===== src/rtl/rv_fetch_unit.sv =====
// RV32 fetch stage: owns the PC, issues 1-cycle-latency I-MEM reads, queues {instr, pc} toward decode.
// Fetch-to-fq_valid latency 2 cycles; a credit check stalls issue when the queue plus the in-flight read would overflow.
// Optional macro MISALIGN_TRAP_EN: a misaligned redirect enters a sticky FAULT state instead of being aligned.
module rv_fetch_unit #(
    parameter int              XLEN        = 32,
    parameter logic [XLEN-1:0] RESET_PC    = '0,
    parameter int              IMEM_AW     = 6,
    parameter int              FETCH_DEPTH = 4
) (
    input  logic                         clk,
    input  logic                         reset,
    output logic                         imem_req,
    output logic [IMEM_AW-1:0]           imem_addr,
    input  logic [31:0]                  imem_rdata,
    input  logic                         redir_valid,
    input  logic [XLEN-1:0]              redir_target,
    output logic                         fq_valid,
    input  logic                         fq_ready,
    output logic [31:0]                  fq_instr,
    output logic [XLEN-1:0]              fq_pc,
    output logic [$clog2(FETCH_DEPTH):0] fq_count,
    output logic                         fetch_fault
);
    localparam int PW = $clog2(FETCH_DEPTH);
    localparam int CW = PW + 1;
    localparam logic [CW:0] DEPTH_W = (CW+1)'(FETCH_DEPTH);

`ifdef MISALIGN_TRAP_EN
    typedef enum logic [1:0] {ST_BOOT = 2'd0, ST_RUN = 2'd1, ST_FAULT = 2'd2} state_t;
`else
    typedef enum logic [1:0] {ST_BOOT = 2'd0, ST_RUN = 2'd1} state_t;
`endif

    state_t          state_q, state_d;
    logic [XLEN-1:0] fetch_pc_q, fetch_pc_d;
    logic [XLEN-1:0] resp_pc_q, resp_pc_d;
    logic            inflight_q, inflight_d;
    logic [PW-1:0]   head_q, tail_q;
    logic [CW-1:0]   count_q;

    logic [31:0]     instr_mem [FETCH_DEPTH];
    logic [XLEN-1:0] pc_mem    [FETCH_DEPTH];

    logic            active, push, pop, flush, credit_ok;
    logic [CW:0]     occ;

`ifdef MISALIGN_TRAP_EN
    assign active      = (state_q != ST_FAULT);
    assign fetch_fault = (state_q == ST_FAULT);
`else
    logic unused_tgt_lsbs;
    assign unused_tgt_lsbs = |redir_target[1:0];
    assign active      = 1'b1;
    assign fetch_fault = 1'b0;
`endif

    assign fq_valid  = active && (count_q != '0);
    assign fq_count  = count_q;
    assign imem_addr = imem_req ? fetch_pc_q[IMEM_AW+1:2] : '0;

    // Slots committed by the end of this cycle: queued + response landing now - head leaving now.
    assign occ       = {1'b0, count_q} + (CW+1)'(inflight_q) - (CW+1)'(fq_valid && fq_ready);
    assign credit_ok = (occ < DEPTH_W);

    always_comb begin
        state_d    = state_q;
        fetch_pc_d = fetch_pc_q;
        resp_pc_d  = resp_pc_q;
        inflight_d = 1'b0;
        imem_req   = 1'b0;
        push       = 1'b0;
        pop        = 1'b0;
        flush      = 1'b0;
        if (state_q == ST_BOOT) begin
            state_d = ST_RUN;
        end
        if (active && redir_valid) begin
            flush      = 1'b1;
            fetch_pc_d = {redir_target[XLEN-1:2], 2'b00};
`ifdef MISALIGN_TRAP_EN
            if (redir_target[1:0] != 2'b00) begin
                fetch_pc_d = redir_target;
                state_d    = ST_FAULT;
            end
`endif
        end else if (active) begin
            push = inflight_q;
            pop  = fq_valid && fq_ready;
            if (state_q == ST_RUN && credit_ok) begin
                imem_req   = 1'b1;
                inflight_d = 1'b1;
                resp_pc_d  = fetch_pc_q;
                fetch_pc_d = fetch_pc_q + XLEN'(4);
            end
        end
    end

    always_ff @(posedge clk or posedge reset) begin
        if (reset) begin
            state_q    <= ST_BOOT;
            fetch_pc_q <= RESET_PC;
            resp_pc_q  <= '0;
            inflight_q <= 1'b0;
            head_q     <= '0;
            tail_q     <= '0;
            count_q    <= '0;
        end else begin
            state_q    <= state_d;
            fetch_pc_q <= fetch_pc_d;
            resp_pc_q  <= resp_pc_d;
            inflight_q <= inflight_d;
            if (flush) begin
                head_q  <= '0;
                tail_q  <= '0;
                count_q <= '0;
            end else begin
                if (push) tail_q <= tail_q + PW'(1);
                if (pop)  head_q <= head_q + PW'(1);
                count_q <= count_q + CW'(push) - CW'(pop);
            end
        end
    end

    always_ff @(posedge clk) begin
        if (push) begin
            instr_mem[tail_q] <= imem_rdata;
            pc_mem[tail_q]    <= resp_pc_q;
        end
    end

    // In FAULT the raw redirect target is exposed on fq_pc for the trap handler.
    always_comb begin
        fq_instr = '0;
        fq_pc    = '0;
        if (fq_valid) begin
            fq_instr = instr_mem[head_q];
            fq_pc    = pc_mem[head_q];
        end
`ifdef MISALIGN_TRAP_EN
        else if (state_q == ST_FAULT) begin
            fq_pc = fetch_pc_q;
        end
`endif
    end

endmodule

===== config.mk =====
export PLATFORM = asap7
export DESIGN_NAME = rv_fetch_unit
export DESIGN_NICKNAME = d
export VERILOG_FILES = /design/src/rtl/rv_fetch_unit.sv
export SDC_FILE = /design/constraint.sdc
export NUM_CORES = 1
export LEC_CHECK = 0
export BUFFER_PORTS_ARGS = -buffer_cell BUFx3_ASAP7_75t_R
export CELL_PAD_IN_SITES_DETAIL_PLACEMENT = 0
export CELL_PAD_IN_SITES_GLOBAL_PLACEMENT = 1
export CORE_ASPECT_RATIO = 0.8
export CORE_MARGIN = 1
export CORE_UTILIZATION = 53
export CORNER = BC
export CTS_BUF_LIST = BUFx8_ASAP7_75t_R
export DETAILED_ROUTE_END_ITERATION = 6
export PLACE_DENSITY = 0.89
export SYNTH_ARGS = -nofsm -noshare
export SYNTH_HDL_FRONTEND = slang
export SYNTH_SLANG_ARGS = --single-unit
export TNS_END_PERCENT = 100

===== constraint.sdc =====
# times in ps, capacitances in fF
create_clock -name clk -period 380 [get_ports clk]
set_input_delay 0 -clock clk [delete_from_list [all_inputs] [get_ports clk]]
set_output_delay 0 -clock clk [all_outputs]
set_load 1 [all_outputs]

==> impl_metrics.csv, run 1 <==
group,metric,value,unit
flow_run,max_cap_viol_count,0,
synthesis,syn-instance-count,1643,
power_and_ir_drop,power_density,20300,nW/µm²
min_path,holdPathEnd,"instr_mem[2][11]",
drt,routed_via_density,7.05,
critical_path,reg2reg_from,"inflight_q",
critical_path,ff2ff_path_depth,7,
global_route,grt_usage,11.0,%
timing,whs,2.93,ps
synthesis,mappedNetlistArea,218,µm²
finish,final_cell_mix,"306 x BUFx2, 248 x DFFHQNx1, 195 x NAND2x1",
die,die-area,497,µm²
critical_path,r2r_slack,92,ps
critical_path,path_buf_inv,3,
power_and_ir_drop,sw_frac_of_total,30.7,%
clock_tree,root_buffer,"BUFx8",
timing,drv_slew,0,
timing,slew_headroom,30.3,%
finish,layout-drive-gt1-share,45.6,%
placement,placed_cells,1876,
die,fp.dieH,20.2,µm
timing,fin_ws,60.3,ps
critical_path,cp.required,380,ps
timing,setup_viol_count_final,0,
global_route,first_global_vias,14700,
critical_path,r2r-end,"fetch_pc_q[12]",
timing,finalCriticalPeriod,320,ps
clock_tree,numCtsBuffers,37,
min_path,whs_path_depth,6,
power_and_ir_drop,cellLeakagePower,167,nW
drt,routedWlPerCell,2.02,µm
die,core-area,403,µm²
critical_path,critPathCaptureType,"output port",
synthesis,ys_types,33,
critical_path,cp.arrival,320,ps
clock_tree,cts.sinks,317,
min_path,hold_start,"imem_rdata[11]",
placement,portBuffers,138,
power_and_ir_drop,ir_worst_vdd,7.14,mV
clock_tree,insertion_delay,61,ps
finish,layout.nets,2158,
critical_path,slowest_stage,"DFFASRHQNx1",
clock_tree,postCtsHoldBufs,305,
drt,vias,15800,
synthesis,synth-seq-cells,317,
timing,rsz0062_at_grt,"no",
min_path,min_path_type,"input pin to register",
timing,tns,0,ps
placement,place_hpwl,2630,µm
timing,finalCritPeriodShare,84.1,%
finish,mostFrequentLayoutCell,"BUFx2",
drt,dr.pass1.iters,4,
clock_tree,htreeDepth,2,
power_and_ir_drop,p_clk_share,19.3,%
drt,wl_m4,410,µm
synthesis,ys_seq_area_share,45.1,%
timing,max_freq,3130,MHz
placement,placed_area,230,µm²
finish,area_growth_syn_to_layout,20.0,%
die,ios,144,
drt,wl_m2,1800,µm
clock_tree,clockBufferDepth,3,
timing,finClkSkew,2.90,ps
die,die_w,24.7,µm
critical_path,path_cells,"OR4x1, AND4x1, NAND2x1, BUFx3, INVx1, BUFx3",
critical_path,crit_family,"simple AND/OR/NAND/NOR gates",
clock_tree,cts_tree,"done",
drt,drc,0,
power_and_ir_drop,power_frac_comb,37.8,%
global_route,grt_pass1_wl,7260,µm
clock_tree,postCtsSetupRepairBufs,0,
timing,tightestPinTransition,223,ps
timing,finalHoldViolations,0,
synthesis,synth.avg_cell_area,0.133,µm²
critical_path,cp_common_cell,"BUFx3",
critical_path,startpoint,"inflight_q",
die,rows,66,
critical_path,cp_max_fo,26,
synthesis,ys_warn_count,1,
power_and_ir_drop,internal-power,3.68,mW
power_and_ir_drop,p_seq_share,42.8,%
run_status,status,"finished, final reports clean",
finish,num_antenna_cells,0,
global_route,grt-ovfl-total,0,
die,start_util,54.1,%
drt,ant_nets,0,
critical_path,cp-start-kind,"register",
clock_tree,clk_pin_slew,12,ps
drt,detail_route.wirelength,4550,µm
drt,drtIter0Drc,322,
critical_path,worst-setup-path-type,"register to output port",
clock_tree,cts_resized,0,
drt,dr_wl_m3,2190,µm
placement,place_congestion,0.547,
placement,pre_cts_slack,106,ps
finish,final_area,262,µm²
critical_path,max_stage_delay,74,ps
global_route,grt_max_degree,117,
power_and_ir_drop,p_switching,1.63,mW
finish,finalNonFillerCells,2247,
-- stage by stage --
stage	total power [mW]	utilization (%)
finish	5.31	65.0
global route	5.48	65.0
CTS	5.32	64.9
detailed placement	4.22	57.1
global placement	4.20	57.1
floorplan	3.76	-
-- per-layer routing --
metal	vias up	track usage [%]	share of wire [%]
M1	6268	-	-
M2	8608	26.7	39
M3	841	22.1	48
M4	131	2.26	9.0
M5	0	2.51	3.3
M6	0	0	0
M7	-	0	0
-- registers in the layout (all words and copies together) (netlist names) --
register and cells:
fetch_pc_q 30, fq_count 3, head_q 2, inflight_q 1, instr_mem 128, pc_mem 120
resp_pc_q 30, state_q 1, tail_q 2
-- layout make-up --
| class | instances | area (µm²) |
|---|---|---|
| inverter | 143 | 6.27 |
| clock inverter | 18 | 0.962 |
| fill | 2041 | 141 |
| clock buffer | 47 | 8.22 |
| tap | 132 | 3.85 |
| timing repair buffer | 467 | 37.0 |
| multi-input combinational | 1050 | 104 |
| tie | 73 | 3.19 |
| sequential | 317 | 98.5 |
-- tightest hold or removal path, cell delays in order --
cell	delay, ps
BUFx2	11
BUFx2	12
BUFx2	12
BUFx3	11
BUFx2	14
AO21x1	15
-- cell families (layout without fill, tap and decap cells) --
| group | count (synthesis) | in the layout | synth area share [%] |
|---|---|---|---|
| AO/OA/AOI/OAI | 509 | 509 | 24.4 |
| XOR/XNOR | 28 | 28 | 2.06 |
| adder cells (fa/ha/maj) | 1 | 1 | 0.0935 |
| buffers and inverters | 274 | 675 | 7.32 |
| flip-flops | 317 | 317 | 45.1 |
| other | 2 | 73 | 0.0401 |
| AND/OR/NAND/NOR | 512 | 512 | 21.0 |
-- how the worst max path moves through the flow --
stage	end	slack (ps)	cells past startpoint
finish	imem_req	60	6
global route	imem_req	44	6
CTS	imem_req	56	6
detailed placement	fetch_pc_q[31]	106	6
global placement	fetch_pc_q[31]	107	6
floorplan	fetch_pc_q[21]	150	6
-- power groups by stage --
stage / registers (mW) / clock network, mW / logic (mW)
after detailed placement: 2.31 / 0 / 1.90
after floorplan: 2.25 / 0 / 1.51
after CTS: 2.28 / 1.03 / 2.01
final: 2.28 / 1.03 / 2.01
after global placement: 2.31 / 0 / 1.89
after global routing: 2.30 / 1.08 / 2.10
-- cell usage after synthesis --
master       instances  area (µm²)
AO221x1              1       0.146
NAND3x1              2       0.321
OR4x1               21        2.14
AND5x1               1       0.117
AO22x1               2       0.262
AO31x2               1       0.233
NAND2x1            195        17.1
OR5x1                7       0.816
FAx1                 1       0.204
INVx1              143        6.25
BUFx2              127        9.26
DFFHQNx1           248        72.3
AND4x1               8       0.816
AND3x1              36        3.15
AOI22x1              1       0.146
OA21x2             130        13.3
DFFASRHQNx1         69        26.2
OAI21x1              4       0.467
OA211x2            124        14.5
BUFx6f               2       0.292
NOR2x1              76        6.65
AND2x2             149        13.0
NOR3x1               3       0.481
TIEHIx1              1      0.0437
XNOR2x2             16        2.57
BUFx3                2       0.175
AOI211x1             2       0.350
TIELOx1              1      0.0437
XOR2x2              12        1.92
OR2x2                4       0.350
AO21x1             158        13.8
AOI21x1             86        10.0
OR3x1               10       0.875
(Power assumes the default switching activity.)
==> run 2: changes to the inputs <==
- CORE_UTILIZATION: 53 -> 45
- PLACE_DENSITY: 0.89 -> 0.8
- clock period: 380 -> 280 ps (I/O delays scaled with it)
==> run 2 against run 1 <==
Against the previous run:
- the run now ends with negative hold slack unresolved
- die area is 16% higher
- worst setup slack worse by 49 ps
- sequential share of layout area is 0.48 points lower
- non-clock buffer count is 45 higher
- cell count is 2.5% higher
- combinational power is 38% higher
- critical endpoint is now imem_addr[1]
- largest cell class unchanged
- largest power group unchanged
- highest routed layer unchanged
==> impl_metrics.csv, run 2 (same netlist as run 1, synthesis figures left out) <==
group,metric,value,unit
timing,tightestPinTransition,271,ps
drt,vias,16100,
finish,layout-drive-gt1-share,46.5,%
placement,pre_cts_slack,33.2,ps
global_route,grt_pass1_wl,7510,µm
flow_run,max_cap_viol_count,0,
timing,slew_headroom,15.3,%
drt,routed_via_density,6.98,
timing,whs,-2.88,ps
die,start_util,45.7,%
placement,portBuffers,138,
critical_path,max_stage_delay,62,ps
power_and_ir_drop,internal-power,4.94,mW
drt,drtIter0Drc,303,
finish,mostFrequentLayoutCell,"BUFx2",
timing,finalCriticalPeriod,269,ps
clock_tree,insertion_delay,63,ps
die,ios,144,
drt,drc,0,
die,die-area,578,µm²
clock_tree,root_buffer,"BUFx8",
global_route,first_global_vias,15000,
power_and_ir_drop,total_power,7.16,mW
die,rows,72,
critical_path,worst-setup-path-type,"register to output port",
power_and_ir_drop,p_switching,2.22,mW
timing,finalCritPeriodShare,96.0,%
timing,setup_viol_count_final,0,
drt,routedWlPerCell,2.05,µm
die,core-area,478,µm²
placement,place_hpwl,2870,µm
clock_tree,cts.sinks,317,
die,fp.dieH,21.7,µm
run_status,status,"finished, violations left",
clock_tree,clk_pin_slew,12,ps
clock_tree,numCtsBuffers,38,
die,die_w,26.6,µm
timing,finClkSkew,4.61,ps
drt,ant_nets,0,
clock_tree,htreeDepth,2,
drt,detail_route.wirelength,4730,µm
power_and_ir_drop,p_seq_share,42.8,%
timing,max_freq,3720,MHz
timing,fin_ws,11.1,ps
clock_tree,clockBufferDepth,3,
power_and_ir_drop,power_density,27000,nW/µm²
finish,largest_register,"instr_mem",
placement,placed_area,232,µm²
finish,multi_input_area,104,µm²
global_route,grt-ovfl-total,0,
finish,final_area,265,µm²
drt,dr.pass1.iters,4,
critical_path,slowest_stage,"DFFASRHQNx1",
drt,wl_m2,1930,µm
critical_path,path_cells,"AO31x2, AND4x2, NAND2x1, BUFx3, NOR2x1, BUFx3",
critical_path,cp_max_fo,17,
power_and_ir_drop,ir_worst_vdd,8.94,mV
power_and_ir_drop,p_clk_share,18.3,%
min_path,min_path_type,"input pin to asynchronous set/reset pin",
timing,drv_slew,0,
timing,rsz0062_at_grt,"no",
finish,seq_area,98.5,µm²
run_status,violations,"negative hold slack",
critical_path,cp.required,280,ps
power_and_ir_drop,sw_frac_of_total,31.0,%
critical_path,cp_common_cell,"BUFx3",
power_and_ir_drop,power_frac_comb,38.8,%
placement,place_congestion,0.554,
finish,layout.nets,2204,
finish,reg_top3,"instr_mem (128), pc_mem (120)",
critical_path,cp.arrival,269,ps
drt,dr_wl_m3,2240,µm
global_route,grt_max_degree,75,
drt,wl_m4,412,µm
global_route,grt_usage,9.83,%
critical_path,cp-start-kind,"register",
finish,n_fill_cell,2505,
finish,largest_reg_flops,128,
finish,num_antenna_cells,0,
critical_path,critPathCaptureType,"output port",
power_and_ir_drop,cellLeakagePower,170,nW
timing,tns,0,ps
finish,area_growth_syn_to_layout,21.6,%
clock_tree,cts_tree,"done",
finish,final_cell_mix,"330 x BUFx2, 248 x DFFHQNx1, 195 x NAND2x1",
timing,finalHoldViolations,1,
## run 2: repair_timing
action                                  4_1_cts  5_1_grt
setup buffers                                 1        1
endpoints found under the setup margin        8       55
endpoints found under the hold margin       257        0
hold buffers                                330        0
gates resized for setup                       1        2
pin swaps                                     0        0
## run 2: final timing paths
check / cells after the start / slack [ps] / to / start
setup / recovery: 6 / 11 / imem_addr[1] / fq_count[1]
hold / removal: 4 / -3 / resp_pc_q[21] / reset
setup reg to reg: 7 / 35 / fetch_pc_q[10] / fq_count[1]
hold reg to reg: 1 / 37 / pc_mem[0][12] / pc_mem[0][12]
max in group asynchronous: 4 / 210 / fetch_pc_q[29] / reset
min in group clk: 6 / 5 / instr_mem[3][0] / imem_rdata[0]
## run 2: area by class of cell
type                       count  share of cell area [%]
clock inverter                23                   0.429
sequential                   317                    37.1
tap                          144                    1.58
clock buffer                  42                    2.77
tie                           73                    1.20
inverter                     143                    2.36
timing repair buffer         512                    15.4
multi-input combinational   1050                    39.2
## run 2: power groups by stage
stage	Clock, mW	Sequential, mW	Combinational [mW]
after floorplan	0	3.06	2.05
after global placement	0	3.12	2.60
after detailed placement	0	3.13	2.62
after CTS	1.33	3.07	2.79
after global routing	1.38	3.10	2.92
final	1.31	3.07	2.78
## run 2: per-stage QoR
stage,cells,utilization (%)
final,2304,55.5
after global routing,2304,55.5
after CTS,2303,55.5
after detailed placement,1907,48.7
after global placement,1907,48.7
after floorplan,1714,-
## run 2: metal layers
layer / global-route usage [%] / up-vias / part of all wire, %
M1: - / 6358 / -
M2: 23.9 / 8796 / 41
M3: 19.4 / 778 / 47
M4: 2.46 / 153 / 8.7
M5: 2.33 / 0 / 3.0
M6: 0 / 0 / 0
M7: 0 / - / 0
## run 2: worst max-delay path, delay by kind of cell, from the launching register on
kind                   cells  cell delay [ps]
AO/OA/AOI/OAI              1               24
AND/OR/NAND/NOR            3               69
buffers and inverters      2               45
flip-flops                 1               62
==> run 3: changes to the inputs <==
- REMOVE_ABC_BUFFERS: default -> 1
- SLEW_MARGIN: default -> 40
==> run 3 against run 2 <==
Against the previous run:
- the flow now finishes without violations
- utilization increased by 0.43 points
- via count grew 0.91%
- sequential share of layout area fell by 0.29 points
- first-iteration DRC count fell by 2.0%
- clock power rose by 9%
- global-route usage is 0.15 points higher
- largest cell class unchanged
==> impl_metrics.csv, run 3 (same netlist as run 1, synthesis figures left out) <==
group,metric,value,unit
die,die_w,26.6,µm
global_route,grt-ovfl-total,0,
drt,wl_m4,484,µm
finish,largest_reg_flops,128,
finish,reg_top3,"instr_mem (128), pc_mem (120)",
placement,place_congestion,0.546,
die,ios,144,
finish,layout.nets,2214,
power_and_ir_drop,p_seq_share,41.9,%
timing,tightestPinTransition,141,ps
clock_tree,cts.sinks,317,
global_route,grt_max_degree,64,
drt,ant_nets,0,
power_and_ir_drop,sw_frac_of_total,30.7,%
drt,drc,0,
finish,layout-drive-gt1-share,47.0,%
timing,finClkSkew,4.64,ps
drt,routedWlPerCell,2.08,µm
timing,slew_headroom,56.1,%
drt,dr_wl_m3,2280,µm
timing,drv_slew,0,
clock_tree,insertion_delay,64,ps
finish,final_area,267,µm²
power_and_ir_drop,power_density,27300,nW/µm²
global_route,first_global_vias,15000,
power_and_ir_drop,total_power,7.29,mW
power_and_ir_drop,ir_worst_vdd,7.58,mV
finish,mostFrequentLayoutCell,"BUFx2",
die,core-area,478,µm²
die,rows,72,
timing,finalHoldViolations,0,
finish,num_antenna_cells,0,
drt,routed_via_density,7.01,
finish,final_cell_mix,"329 x BUFx2, 248 x DFFHQNx1, 195 x NAND2x1",
power_and_ir_drop,internal-power,5.05,mW
run_status,status,"finished, final reports clean",
die,die-area,578,µm²
placement,portBuffers,138,
drt,detail_route.wirelength,4830,µm
critical_path,cp.arrival,267,ps
finish,area_growth_syn_to_layout,22.5,%
finish,largest_register,"instr_mem",
power_and_ir_drop,p_clk_share,19.7,%
placement,place_hpwl,2930,µm
min_path,min_path_type,"input pin to register",
power_and_ir_drop,cellLeakagePower,172,nW
placement,placed_area,233,µm²
die,fp.dieH,21.7,µm
clock_tree,clk_pin_slew,12,ps
critical_path,cp.required,280,ps
drt,dr.pass1.iters,4,
critical_path,cp-start-kind,"register",
flow_run,max_cap_viol_count,0,
drt,wl_m2,1930,µm
timing,setup_viol_count_final,0,
global_route,grt_pass1_wl,7570,µm
critical_path,critPathCaptureType,"output port",
timing,tns,0,ps
timing,finalCriticalPeriod,267,ps
drt,vias,16200,
critical_path,cp_max_fo,11,
global_route,grt_usage,9.98,%
timing,rsz0062_at_grt,"no",
power_and_ir_drop,power_frac_comb,38.4,%
clock_tree,htreeDepth,2,
drt,drtIter0Drc,297,
power_and_ir_drop,p_switching,2.24,mW
clock_tree,clockBufferDepth,3,
critical_path,worst-setup-path-type,"register to output port",
finish,post-route-util,56.0,%
timing,max_freq,3750,MHz
clock_tree,numCtsBuffers,38,
die,start_util,45.7,%
timing,finalCritPeriodShare,95.2,%
clock_tree,root_buffer,"BUFx8",
clock_tree,cts_tree,"done",
==> run 3: final timing paths <==
check                              start  slack [ps]  cells after the start         endpoint
max                          fq_count[0]          13                      7     imem_addr[1]
min                        imem_rdata[4]           4                      6  instr_mem[0][4]
max reg2reg                  fq_count[1]          30                      8   fetch_pc_q[16]
min reg2reg                pc_mem[0][24]          37                      1    pc_mem[0][24]
max in group asynchronous          reset         217                      7    fetch_pc_q[6]
min in group asynchronous          reset           5                      7     resp_pc_q[4]
==> run 3: per-layer routing <==
metal | share of wire [%] | track usage [%]
M2 | 40 | 24.1
M3 | 47 | 19.7
M4 | 10 | 2.76
M5 | 2.7 | 2.18
M6 | 0 | 0
M7 | 0 | 0
==> run 3: metrics by stage <==
stage,setup WS [ps],hold WS (ps),std cells
floorplan,-439,-4.37,1583
global placement,36.9,13.3,1913
detailed placement,35.3,13.4,1913
CTS,2.98,0.0719,2310
global route,6.91,0.762,2316
finish,13.4,4.26,2316
==> run 3: worst max-delay path, stage by stage (launching register included) <==
cell	delay [ps]
DFFASRHQNx1	44
BUFx6f	19
OR4x1	25
AND4x1	27
NAND2x2	33
BUFx3	23
NOR2x1	9
BUFx3	16
==> run 3: layout make-up <==
type,count,area (µm²)
clock buffers,49,8.57
flip-flops and latches,317,98.5
repair buffers,521,41.7
well taps,144,4.20
tie cells,73,3.19
inverters,143,6.27
clock inverters,18,0.933
fillers,2432,210
multi-input cells,1051,104
==> run 3: timing repair <==
action | in CTS | in global routing
endpoints found under the setup margin | 5 | 27
gates cloned | 1 | 0
pin swaps | 1 | 0
endpoints found under the hold margin | 204 | 0
gates resized for setup | 1 | 1
setup buffers | 0 | 6
hold buffers | 329 | 0
==> run 3: power groups by stage <==
| stage | logic (mW) | clock network (mW) | registers (mW) |
|---|---|---|---|
| 3_5_place_dp | 2.63 | 0 | 3.12 |
| 5_1_grt | 2.94 | 1.51 | 3.09 |
| 3_3_place_gp | 2.62 | 0 | 3.11 |
| 2_1_floorplan | 1.84 | 0 | 3.16 |
| 6_report | 2.80 | 1.43 | 3.06 |
| 4_1_cts | 2.79 | 1.44 | 3.07 |
